## config.mk

```make
export PLATFORM = ihp-sg13g2
export DESIGN_NAME = seg7_scan_driver_flat
export DESIGN_NICKNAME = d
export VERILOG_FILES = /design/src/rtl/seg7_scan_driver_if.sv /design/src/rtl/seg7_scan_driver.sv /design/src/flat_wrapper.sv
export SDC_FILE = /design/constraint.sdc
export NUM_CORES = 1
export LEC_CHECK = 0
export ABC_AREA = 1
export BUFFER_PORTS_ARGS = -buffer_cell sg13g2_buf_2
export CORE_MARGIN = 25
export CORE_UTILIZATION = 35
export DETAILED_ROUTE_END_ITERATION = 6
export PLACE_DENSITY = 0.52
export SLEW_MARGIN = 20
export SYNTH_ARGS = -nofsm -noshare
export SYNTH_HDL_FRONTEND = slang
export SYNTH_SLANG_ARGS = --single-unit
```

## constraint.sdc

```tcl
create_clock -name clk -period 4.8 [get_ports clk]
set_clock_uncertainty 0.2 [all_clocks]
set_input_delay 0.96 -clock clk [delete_from_list [all_inputs] [get_ports clk]]
set_output_delay 0.96 -clock clk [all_outputs]
set_load 0.02 [all_outputs]
```

## src/rtl/seg7_scan_driver_if.sv

```systemverilog
// Display bus for the multiplexed 7-segment scan driver: the value/mask/blanking
// controls in, and the registered cathode, anode and frame-tick lines out.
interface seg7_scan_driver_if #(
  parameter int DIGITS = 8
);
  logic [4*DIGITS-1:0] value;
  logic [DIGITS-1:0]   digit_en;
  logic                blank_lz;
  logic [6:0]          seg;
  logic [7:0]          an;
  logic                frame_tick;

  modport master (
    output value, digit_en, blank_lz,
    input  seg, an, frame_tick
  );

  modport slave (
    input  value, digit_en, blank_lz,
    output seg, an, frame_tick
  );
endinterface

```

## src/rtl/seg7_scan_driver.sv

```systemverilog
// Time-multiplexed 7-segment scanner with per-frame shadow capture, ghost
// blanking at the start of each slot, digit masking and leading-zero blanking.
module seg7_scan_driver #(
  parameter int DIGITS    = 8,
  parameter int DIV       = 100000,
  parameter int GHOST_CYC = 2
) (
  input  logic               clk,
  input  logic               rst_n,
  seg7_scan_driver_if.slave  bus
);

  localparam int CNT_W = (DIV > 1) ? $clog2(DIV) : 1;
  localparam int IDX_W = (DIGITS > 1) ? $clog2(DIGITS) : 1;

  logic [CNT_W-1:0]    cnt_p0;
  logic [IDX_W-1:0]    idx_p0;
  logic [4*DIGITS-1:0] val_sh;
  logic [DIGITS-1:0]   en_sh;
  logic                blz_sh;

  logic [6:0]          seg_p1;
  logic [7:0]          an_p1;
  logic                frame_tick_p1;

  logic                cnt_wrap;
  logic                idx_wrap;
  logic                frame_start;
  logic                ghost;
  logic [DIGITS-1:0]   hi_zero;
  logic [3:0]          nib;
  logic [2:0]          an_sel;
  logic                suppress;
  logic [6:0]          seg_nxt;
  logic [7:0]          an_nxt;

  function automatic logic [6:0] seg_decode(input logic [3:0] d);
    logic [6:0] s;
    case (d)
      4'h0: s = 7'b1000000;
      4'h1: s = 7'b1111001;
      4'h2: s = 7'b0100100;
      4'h3: s = 7'b0110000;
      4'h4: s = 7'b0011001;
      4'h5: s = 7'b0010010;
      4'h6: s = 7'b0000010;
      4'h7: s = 7'b1111000;
      4'h8: s = 7'b0000000;
      4'h9: s = 7'b0010000;
      4'hA: s = 7'b0001000;
      4'hB: s = 7'b0000011;
      4'hC: s = 7'b1000110;
      4'hD: s = 7'b0100001;
      4'hE: s = 7'b0000110;
      default: s = 7'b0001110;
    endcase
    return s;
  endfunction

  // Stage p0: scan position and shadow state decode
  always_comb begin
    cnt_wrap    = (cnt_p0 == CNT_W'(DIV - 1));
    idx_wrap    = (idx_p0 == IDX_W'(DIGITS - 1));
    frame_start = (cnt_p0 == '0) && (idx_p0 == '0);
    ghost       = (cnt_p0 < CNT_W'(GHOST_CYC));

    // hi_zero[i]: every shadow nibble from digit i upward is zero
    hi_zero = '0;
    for (int i = 0; i < DIGITS; i++) begin
      hi_zero[i] = ((val_sh >> (4 * i)) == '0);
    end

    nib      = val_sh[4*idx_p0 +: 4];
    an_sel   = 3'(idx_p0);
    suppress = !en_sh[idx_p0] || (blz_sh && (idx_p0 != '0) && hi_zero[idx_p0]);

    an_nxt = 8'hFF;
    if (!ghost && !suppress) begin
      an_nxt[an_sel] = 1'b0;
    end
    seg_nxt = (ghost || suppress) ? 7'h7F : seg_decode(nib);
  end

  // Stage p1: registered display outputs
  always_ff @(posedge clk) begin
    if (!rst_n) begin
      cnt_p0        <= '0;
      idx_p0        <= '0;
      val_sh        <= '0;
      en_sh         <= '0;
      blz_sh        <= 1'b0;
      seg_p1        <= 7'h7F;
      an_p1         <= 8'hFF;
      frame_tick_p1 <= 1'b0;
    end else begin
      cnt_p0 <= cnt_wrap ? '0 : cnt_p0 + CNT_W'(1);
      if (cnt_wrap) begin
        idx_p0 <= idx_wrap ? '0 : idx_p0 + IDX_W'(1);
      end
      if (frame_start) begin
        val_sh <= bus.value;
        en_sh  <= bus.digit_en;
        blz_sh <= bus.blank_lz;
      end
      seg_p1        <= seg_nxt;
      an_p1         <= an_nxt;
      frame_tick_p1 <= frame_start;
    end
  end

  assign bus.seg        = seg_p1;
  assign bus.an         = an_p1;
  assign bus.frame_tick = frame_tick_p1;

endmodule

```

## src/flat_wrapper.sv

```systemverilog
// flat-port wrapper written by rule: the top's interface ports become plain ports
module seg7_scan_driver_flat 
#(
  parameter int DIGITS    = 8,
  parameter int DIV       = 100000,
  parameter int GHOST_CYC = 2
)
  (clk, rst_n, bus_value, bus_digit_en, bus_blank_lz, bus_seg, bus_an, bus_frame_tick);
  seg7_scan_driver_if #(.DIGITS(DIGITS)) bus_i ();
  input  logic clk;
  input  logic rst_n;
  input wire logic [$bits(bus_i.value)-1:0] bus_value;
  input wire logic [$bits(bus_i.digit_en)-1:0] bus_digit_en;
  input wire logic [$bits(bus_i.blank_lz)-1:0] bus_blank_lz;
  output wire logic [$bits(bus_i.seg)-1:0] bus_seg;
  output wire logic [$bits(bus_i.an)-1:0] bus_an;
  output wire logic [$bits(bus_i.frame_tick)-1:0] bus_frame_tick;
  assign bus_i.value = bus_value;
  assign bus_i.digit_en = bus_digit_en;
  assign bus_i.blank_lz = bus_blank_lz;
  assign bus_seg = bus_i.seg;
  assign bus_an = bus_i.an;
  assign bus_frame_tick = bus_i.frame_tick;
  seg7_scan_driver #(.DIGITS(DIGITS), .DIV(DIV), .GHOST_CYC(GHOST_CYC)) u_core (.clk(clk), .rst_n(rst_n), .bus(bus_i));
endmodule
```

# Yosys cells after proc, flatten, opt, wreduce, memory -nomap -nowiden
# Memories as Yosys holds them, arrays and structs flattened. A register that Yosys moved wholly into a read port is not among the register bits.
# Cells that the tools add are included.
# totals
reg_bits,70
mem_bits_ro,112
inputBits,43
output_inout_bits,16
elab_cells,49
memories,1
# mem_list
memory,words,word_bits,read_ports,rd_ports_with_merged_regs,write_ports,line,source
(name not given),16,7,1,1,0,seg7_scan_driver.sv:39,case (d)
# classes
n_addsub,2
n_lt_le_gt_ge,3
eq_ne,2
shift,1
n_mux,7
bitwise,2
reduce_logical,24
# op_table
op,count
32-bit zero test,8
32-bit by 6-bit indexed part select with 4-bit output,1
"17-bit by 1-bit adder with 17-bit output, second input constant",1
"17-bit equality test, second input constant",1
17-bit zero test,1
"17-bit by 2-bit less-than comparator with 1-bit output, second input constant",1
8-bit inverter,1
1-bit binary-select mux with 3-bit select,2
1-bit logical AND,5
"3-bit by 4-bit less-than comparator with 1-bit output, second input constant",1
2-bit OR reduction,2
"3-bit by 1-bit adder with 3-bit output, second input constant",1
1-bit demux with 3-bit select,1
"3-bit equality test, second input constant",1
"3-bit by 1-bit greater-or-equal comparator with 1-bit output, second input constant",1
1-bit zero test,3
3-bit zero test,1
1-bit two-way mux,3
3-bit two-way mux,1
3-bit nonzero test,1
1-bit logical OR,2
2-bit AND reduction,1
1-bit inverter,1

# Logic depth before layout (Yosys ltp)
# Gate-level depths: netlist (run 1).
# logic_depth
ltp_word,8
ltp_mapped,13
depth_no_buf,13

# Worst setup path after synthesis (run 1)
# Ideal clock, no wire load.
# synth_path
path_kind,input-to-reg
start,input port rst_n
end,"register u_core.seg_p1[1], in the netlist u_core.bus.seg[1]"
setup_ns,0.123
arrival_ns,1.545
setup_slack_ns,2.932
stages,6
cell_sequence,buf_1 > and3_1 > nand2_1 > inv_1 > buf_1 > nand2_1
# synth_between
elab_chain_cells,2
# synth_rtl
element,line,source
start: declaration,flat_wrapper.sv:11,input logic rst_n;
1-bit inverter (no line),--,
2-bit OR reduction (no line),--,
end: declaration,seg7_scan_driver.sv:22,logic [6:0] seg_p1;
# Every way passes these cells.
# A chain may end at the register's enable or synchronous reset.

# Worst setup path after layout (run 1)
# layout_path
start,"register u_core.idx_p0[1], in the netlist u_core.an_sel[1]"
end,register u_core.val_sh[10]
# layout_between
elab_chain_cells,2
# layout_rtl
element,line,source
start: declaration,seg7_scan_driver.sv:17,logic [IDX_W-1:0] idx_p0;
start signal: assignment,seg7_scan_driver.sv:98,idx_p0 <= idx_wrap ? '0 : idx_p0 + IDX_W'(1);
3-bit zero test,seg7_scan_driver.sv:64,frame_start = (cnt_p0 == '0) && (idx_p0 == '0);
1-bit logical AND,seg7_scan_driver.sv:64,
end signal: assignment,seg7_scan_driver.sv:101,val_sh <= bus.value;
end: declaration,seg7_scan_driver.sv:18,logic [4*DIGITS-1:0] val_sh;
# Every way passes these cells.

==> run metrics, run 1 <==
Reg area=between 0.003 and 0.004 mm²; WHS=87.73 ps; num ports=between 50 and 60; total track usage=0.05314; post-DR wirelength/cell=22.81 µm; peak supply drop=2.638 mV; Residual DRC=0; static leakage=683.9 nW; initial antenna violation count=0; final period utilization=0.4820; Worst EP required=4770 ps; CTS Hold Buffers Added=0; cell total after placement=587; final wirelength=around 14000 µm; mapped cell area=~0.0068 mm²; number of distinct library cells after synthesis=29; Hold Vio Cnt, Final=0; ANT nets after route=0; main combinational cell family by area after synthesis=simple AND/OR/NAND/NOR gates; Area Overhead vs Synth=26.60%; post-route cell area=between 0.008 and 0.009 mm²; drt pass-1 iters=4; share of layout cells above drive strength 1=0.1384; vias per cell=5.315; largest net degree at the start of global routing=17; Tap Count=0; register bit total from synthesis=77; PwrDens=201.9 mW/mm²; critical path fanouts, max=8; R2R setup slack=2490 ps; Multi-input gate area=0.002451 mm²; most common cell after layout, fill and taps aside=inv_1; first-pass GRT wire length=21420 µm; setup violators final=0; setup_tns=0 ps; mux contribution to synthesized area=0; CP Launch Type=register; setup ws final=2486 ps; clock tree buffer depth=2; Synth Warn #=1; row cnt=36; vias=3226; Max Clk Rate=432.2 MHz; dpl cell area=0.007894 mm²; Max-Cap Viols=0; max-fanout violation count=1; hold crit path type=reg -> reg; Worst-path clk slew=30 ps; die area=0.03602 mm²; clock root cell=buf_8; # H-tree levels=4; Vert. Die Dim=~190 µm; Core Footprint=0.01894 mm²; Worst EP arrival=2290 ps; CTS resizes=0; Routability Congestion=0.5067; grt total ovfl=0; vias in the first global route=3374; kind of critical path=reg -> reg; clock period minus worst slack=~2300 ps; xor-xnor portion of the synthesized cell area=0.002122; Compound-Gate Fraction of Synth Area=0.1647; # Post-CTS Setup Buffers=0; status=complete, but fails checks; pre-CTS setup slack=about 2500 ps; total CTS buffers=17; Worst-Skew Late Latency=300 ps; First DRT Iteration DRCs=158; TritonCTS clock tree=built; final slew viol count=0; crit end category=register; unrepaired setup endpoints after global routing=no; Simple-Gate Fraction of Synth Area=0.1915; number of diodes=0; Mapped Cells=approximately 450; Buffers on Ports=58; Filler cells=1160; clock sink count=77; Layout Nets=649; mean area per synthesized cell=15.17 µm²; most frequent cells in the layout=inv_1, dfrbpq_1, tiehi, o21ai_1, buf_2; Seq/Total Area, Yosys=0.5515; Post-Layout Cell Count=approximately 610; Relative slew margins=0.8053; failing checks=max-fanout violations; Initial Util=0.3611; die width=between 150 and 200 µm; Worst Tran Pin Value=488.2 ps; Final HPWL DP=between 10000 and 15000 µm
## cells by family after synthesis
family	count (synthesis)
simple gates	152
flops	77
buf+inv	98
compound gates	122
xor+xnor	1
other cells	1
## where the power goes
group          total (W)  internal, W  switching (W)
registers       0.000917     0.000904      0.0000130
clock network   0.000711     0.000500       0.000211
logic           0.000120    0.0000407      0.0000791
## sequential cells by signal (all words and copies together) (netlist names)
name and cells:
u_core.cnt_p0 17, u_core.val_sh 32, u_core.blz_sh 1, u_core.bus.an 8, u_core.en_sh 8, u_core.bus.seg 7, u_core.an_sel 3, u_core.bus.frame_tick 1
## final timing paths
| kind | to | depth (start not counted) | start |
|---|---|---|---|
| worst max-delay path | u_core.val_sh[10]$_SDFFE_PN0P_ | 10 | u_core.an_sel[1]$_SDFFE_PN0P_ |
| worst min-delay path | u_core.en_sh[3]$_SDFFE_PN0P_ | 2 | u_core.en_sh[3]$_SDFFE_PN0P_ |
| worst max register to register | u_core.val_sh[10]$_SDFFE_PN0P_ | 10 | u_core.an_sel[1]$_SDFFE_PN0P_ |
| worst min register to register | u_core.en_sh[3]$_SDFFE_PN0P_ | 2 | u_core.en_sh[3]$_SDFFE_PN0P_ |
## metrics by stage
step,util,total power (W)
floorplan,-,0.001001
finish,0.4572,0.001748
CTS,0.4572,0.001762
detailed placement,0.4168,0.001043
global route,0.4572,0.001808
global placement,0.4168,0.001042
## cell type report
class / instances / area share
Inverter: 78 / 0.04924
Timing Repair Buffer: 80 / 0.07920
Clock inverter: 3 / 0.001886
Tie cell: 77 / 0.06453
Clock buffer: 17 / 0.08653
Sequential cell: 77 / 0.4356
Multi-Input combinational cell: 275 / 0.2831
## synthesized netlist by cell type
cell / number / share of area
buf_8: 1 / 0.0034
nand3_1: 11 / 0.015
buf_1: 10 / 0.011
nor2_1: 40 / 0.042
nor3_1: 24 / 0.032
xnor2_1: 1 / 0.0021
a221oi_1: 1 / 0.0021
o21ai_1: 61 / 0.081
inv_2: 1 / 0.0011
nand4_1: 15 / 0.024
buf_2: 8 / 0.011
nor4_1: 3 / 0.0048
inv_1: 77 / 0.061
a21oi_1: 52 / 0.069
nand2b_2: 1 / 0.0021
nor2b_1: 2 / 0.0027
and2_1: 1 / 0.0013
nor3_2: 3 / 0.0072
nand3b_1: 1 / 0.0019
nor2b_2: 1 / 0.0019
nand2b_1: 3 / 0.0040
buf_4: 1 / 0.0021
tiehi: 1 / 0.0011
dfrbpq_1: 77 / 0.55
nor2_2: 1 / 0.0016
a22oi_1: 8 / 0.013
nand2_2: 2 / 0.0032
and3_1: 2 / 0.0037
nand2_1: 42 / 0.045
## critical path, stage by stage (launching register included)
cell,delay [ps]
dfrbpq_1,230
nor3_1,340
inv_1,180
nor2_1,90
nand4_1,300
buf_1,220
buf_1,160
buf_1,150
buf_1,150
o21ai_1,120
a21oi_1,50
## per-layer routing
layer   vias to the layer above  GRT usage  wire [µm]
Metal4                        0          0         57
Metal3                       18    0.09380       6725
Metal2                     1419     0.1213       7065
Metal5                        -          0          0
Metal1                     1789          -          -
No activity file was read; power rests on OpenSTA's default activity.
==> run 2: changes to the inputs <==
Settings changed: ABC_AREA 1 to 0.
Clock period 4.8 ns to 2.4 ns, I/O delays scaled along.
==> run metrics, run 2 <==
Mapped Cells=364 (was 451); final period utilization=0.8135 (was 0.4820); Initial Util=0.3646 (was 0.3611); clock period minus worst slack=1952 ps (was 2314 ps); WHS=129.7 ps (was 87.73 ps); row cnt=37 (was 36); static leakage=752.0 nW (was 683.9 nW); Max Clk Rate=512.2 MHz (was 432.2 MHz); most frequent cells in the layout=dfrbpq_1, tiehi, buf_2, mux2_1, and2_1 (was inv_1, dfrbpq_1, tiehi, o21ai_1, buf_2); CTS resizes=0 (unchanged); Synth Flop Type=dfrbpq_1 (unchanged); final wirelength=12900 µm (was 13850 µm); setup_tns=0 ps (unchanged); Synth top area share=0.5120 (was 0.5515); CP Launch Type=register (unchanged); Metal4 Wirelength=40 µm (was 57 µm); most frequent cell after synthesis=dfrbpq_1; drt pass-1 iters=4 (unchanged); cell chain of the critical path=buf_1, nor2b_1, a221oi_1, a21o_1, a221oi_1, buf_1, nand3_1 (was nor3_1, inv_1, nor2_1, nand4_1, buf_1, buf_1, buf_1, buf_1, o21ai_1, a21oi_1); peak supply drop=8.362 mV (was 2.638 mV); Filler cells=1212 (was 1160); status=complete, but fails checks (unchanged); CP max stage delay=370 ps (was 340 ps); clock tree buffer depth=2 (unchanged); Synth Warn #=1 (unchanged); Vert. Die Dim=195.1 µm (was 189.8 µm); Pwr Total=0.003554 W (was 0.001748 W); first-pass GRT wire length=20250 µm (was 21420 µm); mapped cell area=0.007368 mm² (was 0.006840 mm²); pre-CTS setup slack=422.4 ps (was 2457 ps); initial antenna violation count=0 (unchanged); setup violators final=0 (unchanged); share of layout cells above drive strength 1=0.1651 (was 0.1384); PwrDens=395.3 mW/mm² (was 201.9 mW/mm²); Hold Vio Cnt, Final=0 (unchanged); Core Footprint=0.02021 mm² (was 0.01894 mm²); total track usage=0.04698 (was 0.05314); register bit total from synthesis=77 (unchanged); Worst-Skew Late Latency=290 ps (was 300 ps); Area Overhead vs Synth=22.01% (was 26.60%); Seq/Total Area, Yosys=0.5120 (was 0.5515); Largest Register=u_core.val_sh (unchanged); number of diodes=0 (unchanged); CP Buf/Inv Count=2 (was 5); Worst EP arrival=1910 ps (was 2290 ps); # H-tree levels=4 (unchanged); post-DR wirelength/cell=24.76 µm (was 22.81 µm); unrepaired setup endpoints after global routing=no (unchanged); number of distinct library cells after synthesis=36 (was 29); Synth area leaders=dfrbpq_1, mux2_1, and2_1, xor2_1, buf_16 (was dfrbpq_1, o21ai_1, a21oi_1, inv_1, nand2_1); # Post-CTS Setup Buffers=0 (unchanged); final slew viol count=0 (unchanged); grt total ovfl=0 (unchanged); Routability Congestion=0.4825 (was 0.5067); total CTS buffers=17 (unchanged); Tap Count=0 (unchanged); vias=2735 (was 3226); largest net degree at the start of global routing=17 (unchanged); WL Metal2=6934 µm (was 7065 µm); Residual DRC=0 (unchanged); Reg area=0.003772 mm² (unchanged); kind of critical path=reg -> reg (unchanged); ANT nets after route=0 (unchanged); Multi-input gate area=0.003130 mm² (was 0.002451 mm²); Worst-path clk slew=30 ps (about the same); Final HPWL DP=10290 µm (was 11110 µm); CTS Hold Buffers Added=0 (unchanged); CP top delay family=compound AO/OA/AOI/OAI gates (was buffers and inverters); max FFs per register=32 (unchanged); max-fanout violation count=1 (unchanged); clock root cell=buf_8 (unchanged); Buffers on Ports=58 (unchanged); failing checks=max-fanout violations (unchanged); Worst Tran Pin Value=447.4 ps (was 488.2 ps); die width=195.1 µm (was 189.8 µm); area leader, netlist=dfrbpq_1 (unchanged); setup ws final=447.6 ps (was 2486 ps); hold crit path type=reg -> reg (unchanged); Layout Nets=563 (was 649); Worst EP required=2360 ps (was 4770 ps); clock sink count=77 (unchanged); CP max stage cell=a221oi_1 (was nor3_1); Relative slew margins=0.8216 (was 0.8053); mean area per synthesized cell=20.24 µm² (was 15.17 µm²); vias per cell=5.250 (was 5.315); First DRT Iteration DRCs=145 (was 158); num ports=59 (unchanged); TritonCTS clock tree=built (unchanged); critical path fanouts, max=8 (unchanged); crit end category=register (unchanged); Max-Cap Viols=0 (unchanged); synth cell count leaders=dfrbpq_1, mux2_1, and2_1 (was dfrbpq_1, inv_1, o21ai_1); die area=0.03806 mm² (was 0.03602 mm²); biggest registers after layout=u_core.val_sh x32, u_core.cnt_p0 x17 (unchanged); vias in the first global route=3063 (was 3374); Metal3 routed WL=5925 µm (was 6725 µm)
## run 2: changes by cell type in the layout (fill, tap and decap cells not counted), moves of 14 or more
cell,before,now
nor3_1,24,5
mux2_1,0,57
a21oi_1,52,2
and2_1,1,53
inv_1,80,6
nand2_1,42,13
o21ai_1,61,7
xor2_1,0,14
nor2_1,40,23
## run 2: worst reg2reg max path: cells and delay by family (launching register included)
family,cells,stage delay (ps)
simple gates,2,290
flops,1,240
compound gates,3,600
buf+inv,2,480
## run 2: where the power goes
part	switching [W]	total, W	internal [W]
Sequential	0.0000393	0.00183	0.00179
Clock	0.000421	0.00142	0.000999
Combinational	0.000124	0.000300	0.000175
## run 2: logic make-up after synthesis
kind of cell              Yosys count  share of synthesized area
and+or+nand+nor                   158                     0.1985
DFF                                77                     0.5120
muxes                              62                     0.1613
buffers and inverters              28                    0.06230
xor gates and xnor gates           20                    0.03940
AOI/OAI and AO/OA                  18                    0.02558
other                               1                  0.0009850
## run 2: layout make-up
| cell class | instances | share of cell area |
|---|---|---|
| tie cells | 77 | 0.06216 |
| clock buffers | 17 | 0.08335 |
| clock inverters | 3 | 0.001816 |
| repair buffers | 86 | 0.08315 |
| flip-flops and latches | 77 | 0.4196 |
| multi-input cells | 258 | 0.3481 |
| inverters | 3 | 0.001816 |
## run 2: metrics by stage
stage	area (µm²)	instances	util
2_1_floorplan	7920	440	-
3_3_place_gp	8225	501	0.4070
3_5_place_dp	8225	501	0.4070
4_1_cts	8990	521	0.4449
5_1_grt	8990	521	0.4449
6_report	8990	521	0.4449
## run 2: path summary, 6_finish.rpt
| kind | depth (start not counted) | slack [ps] | start | end |
|---|---|---|---|---|
| max | 7 | 450 | u_core.an_sel[2]$_SDFFE_PN0P_ | u_core.bus.seg[6]$_SDFF_PP1_ |
| min | 1 | 130 | u_core.cnt_p0[0]$_SDFF_PP0_ | u_core.cnt_p0[0]$_SDFF_PP0_ |
| max reg2reg | 7 | 450 | u_core.an_sel[2]$_SDFFE_PN0P_ | u_core.bus.seg[6]$_SDFF_PP1_ |
| min reg2reg | 1 | 130 | u_core.cnt_p0[0]$_SDFF_PP0_ | u_core.cnt_p0[0]$_SDFF_PP0_ |
## run 2: routing by layer
metal / GRT usage / vias up / share of wire
Metal3: 0.07826 / 10 / 0.46
Metal5: 0 / - / 0
Metal4: 0 / 0 / 0.0031
Metal1: - / 1558 / -
Metal2: 0.1132 / 1167 / 0.54
==> run 3: changes to the inputs <==
Clock period 2.4 ns to 1.8 ns, I/O delays scaled along.
==> run metrics, run 3 (synthesis results as in run 2) <==
drt pass-1 iters=4 (unchanged); clock sink count=77 (unchanged); Hold Crit Depth=2 (was 1); final slew viol count=0 (unchanged); initial antenna violation count=0 (unchanged); Worst-Skew Late Latency=300 ps (was 290 ps); die width=195.1 µm (unchanged); peak supply drop=10.98 mV (was 8.362 mV); Metal4 Wirelength=155 µm (was 40 µm); clock power share=0.399 (was 0.400); CP max stage cell=or4_1 (was a221oi_1); RR Endpoint=u_core.val_sh[23]$_SDFFE_PN0P_ (was u_core.bus.seg[6]$_SDFF_PP1_); PwrDens=521.8 mW/mm² (was 395.3 mW/mm²); R2R setup slack=150 ps (was 450 ps); cell chain of the critical path=or4_1, nor3_2, nand4_1, buf_2, nor2b_2, buf_8, buf_2, mux2_2, and2_1 (was buf_1, nor2b_1, a221oi_1, a21o_1, a221oi_1, buf_1, nand3_1); ANT nets after route=0 (unchanged); critical path fanouts, max=8 (unchanged); static leakage=743.5 nW (was 752.0 nW); status=complete, but fails checks (unchanged); setup violators final=0 (unchanged); Final HPWL DP=10410 µm (was 10290 µm); most frequent cells in the layout=dfrbpq_1, tiehi, buf_2, mux2_1, and2_1 (unchanged); vias=2837 (was 2735); setup ws final=146.7 ps (was 447.6 ps); Pwr Total=0.004753 W (was 0.003554 W); Initial Util=0.3646 (unchanged); CP Launch Type=register (unchanged); clock period minus worst slack=1653 ps (was 1952 ps); setup_tns=0 ps (unchanged); vias per cell=5.373 (was 5.250); r2r startpoint=u_core.cnt_p0[9]$_SDFF_PP0_ (was u_core.an_sel[2]$_SDFFE_PN0P_); Hold Vio Cnt, Final=0 (unchanged); final period utilization=0.9185 (was 0.8135); grt total ovfl=0 (unchanged); Tap Count=0 (unchanged); clock tree buffer depth=2 (unchanged); pre-CTS setup slack=105.1 ps (was 422.4 ps); largest net degree at the start of global routing=17 (unchanged); cell total after placement=506 (was 501); share of layout cells above drive strength 1=0.1875 (was 0.1651); Core Footprint=0.02021 mm² (unchanged); Reg power frac=0.515 (was 0.516); Residual DRC=0 (unchanged); biggest registers after layout=u_core.val_sh x32, u_core.cnt_p0 x17 (unchanged); Area Overhead vs Synth=23.64% (was 22.01%); hold crit path type=in -> reg (was reg -> reg); vias in the first global route=3084 (was 3063); first-pass GRT wire length=19930 µm (was 20250 µm); switching part of the total=0.1646 (about the same); Pint=0.003970 W (was 0.002968 W); total track usage=0.04635 (was 0.04698); num ports=59 (unchanged); Worst path most repeated cell=buf_2; max-fanout violation count=1 (unchanged); number of diodes=0 (unchanged); combinational share of power=0.087 (was 0.084); die area=0.03806 mm² (unchanged); Min-Delay Startpoint=rst_n (was u_core.cnt_p0[0]$_SDFF_PP0_); max FFs per register=32 (unchanged); CP max stage delay=230 ps (was 370 ps); failing checks=max-fanout violations (unchanged); Worst EP arrival=1630 ps (was 1910 ps); CTS Hold Buffers Added=0 (unchanged); # H-tree levels=4 (unchanged); total CTS buffers=17 (unchanged); R2R cell count=9 (was 7); Max Clk Rate=604.9 MHz (was 512.2 MHz); hold path endpoint=u_core.an_sel[2]$_SDFFE_PN0P_ (was u_core.cnt_p0[0]$_SDFF_PP0_); Max-Cap Viols=0 (unchanged); Layout Nets=570 (was 563); post-DR wirelength/cell=24.65 µm (was 24.76 µm); Relative slew margins=0.9040 (was 0.8216); Post-Layout Cell Count=528 (was 521); Routability Congestion=0.4837 (was 0.4825); final wirelength=13020 µm (was 12900 µm); Largest Register=u_core.val_sh (unchanged); Vert. Die Dim=195.1 µm (unchanged); Worst Tran Pin Value=240.8 ps (was 447.4 ps); Metal3 routed WL=6159 µm (was 5925 µm); crit end category=register (unchanged); row cnt=37 (unchanged); DR top layer=Metal4 (unchanged); Worst-path clk slew=30 ps (about the same); Net Switching=0.0007822 W (was 0.0005848 W); First DRT Iteration DRCs=137 (was 145); unrepaired setup endpoints after global routing=no (unchanged); Buffers on Ports=58 (unchanged); TritonCTS clock tree=built (unchanged); WL Metal2=6703 µm (was 6934 µm); kind of critical path=reg -> reg (unchanged); Worst EP required=1770 ps (was 2360 ps); clock root cell=buf_8 (unchanged)
==> run 3: cell types whose count changed in the layout (fill, tap and decap cells not counted), sizes merged <==
cell,before,now
buf,103,110
==> run 3: worst max path at each step <==
stage | start | slack (ps) | depth (start not counted) | to
finish | u_core.cnt_p0[9]$_SDFF_PP0_ | 150 | 9 | u_core.val_sh[23]$_SDFFE_PN0P_
global route | u_core.cnt_p0[11]$_SDFF_PP0_ | 20 | 8 | u_core.val_sh[17]$_SDFFE_PN0P_
CTS | u_core.cnt_p0[9]$_SDFF_PP0_ | 90 | 8 | u_core.val_sh[23]$_SDFFE_PN0P_
detailed placement | u_core.cnt_p0[9]$_SDFF_PP0_ | 110 | 8 | u_core.val_sh[23]$_SDFFE_PN0P_
global placement | u_core.cnt_p0[11]$_SDFF_PP0_ | 140 | 7 | u_core.val_sh[30]$_SDFFE_PN0P_
floorplan | u_core.cnt_p0[1]$_SDFF_PP0_ | 370 | 7 | u_core.cnt_p0[14]$_SDFF_PP0_
==> run 3: final cells by class <==
class | count | area, µm²
fill | 1231 | 11100
sequential | 77 | 3772
multi-input combinational | 258 | 3130
timing repair buffer | 93 | 867.3
clock buffer | 17 | 749.3
tie | 77 | 558.8
clock inverter | 3 | 16.33
inverter | 3 | 16.33
==> run 3: repair_timing <==
action,CTS,global route
setup buffers,0,2
setup endpoints to repair,0,30
resized for setup,0,1
==> run 3: stage by stage <==
step,util,area (µm²),hold WS [ps]
floorplan,-,7920,92.15
global placement,0.4121,8326,132.5
detailed placement,0.4121,8326,131.8
CTS,0.4499,9092,68.90
global route,0.4508,9110,71.88
finish,0.4508,9110,82.63
==> run 3: critical path, delay by kind of cell (launching register included) <==
family	cells	cell delay (ps)
DFF	1	200
buffers and inverters	3	360
muxes	1	200
and+or+nand+nor	5	560
==> run 3: layer usage <==
layer | vias up | track usage
Metal4 | 0 | 0.001140
Metal5 | - | 0
Metal1 | 1579 | -
Metal2 | 1231 | 0.1052
Metal3 | 27 | 0.08138
==> run 3: power groups by stage <==
stage / Combinational (W) / Clock, W / Sequential [W]
4_1_cts: 0.000413 / 0.00194 / 0.00245
3_3_place_gp: 0.000408 / 0 / 0.00247
5_1_grt: 0.000455 / 0.00200 / 0.00246
6_report: 0.000413 / 0.00189 / 0.00245
3_5_place_dp: 0.000411 / 0 / 0.00247
2_1_floorplan: 0.000369 / 0 / 0.00244
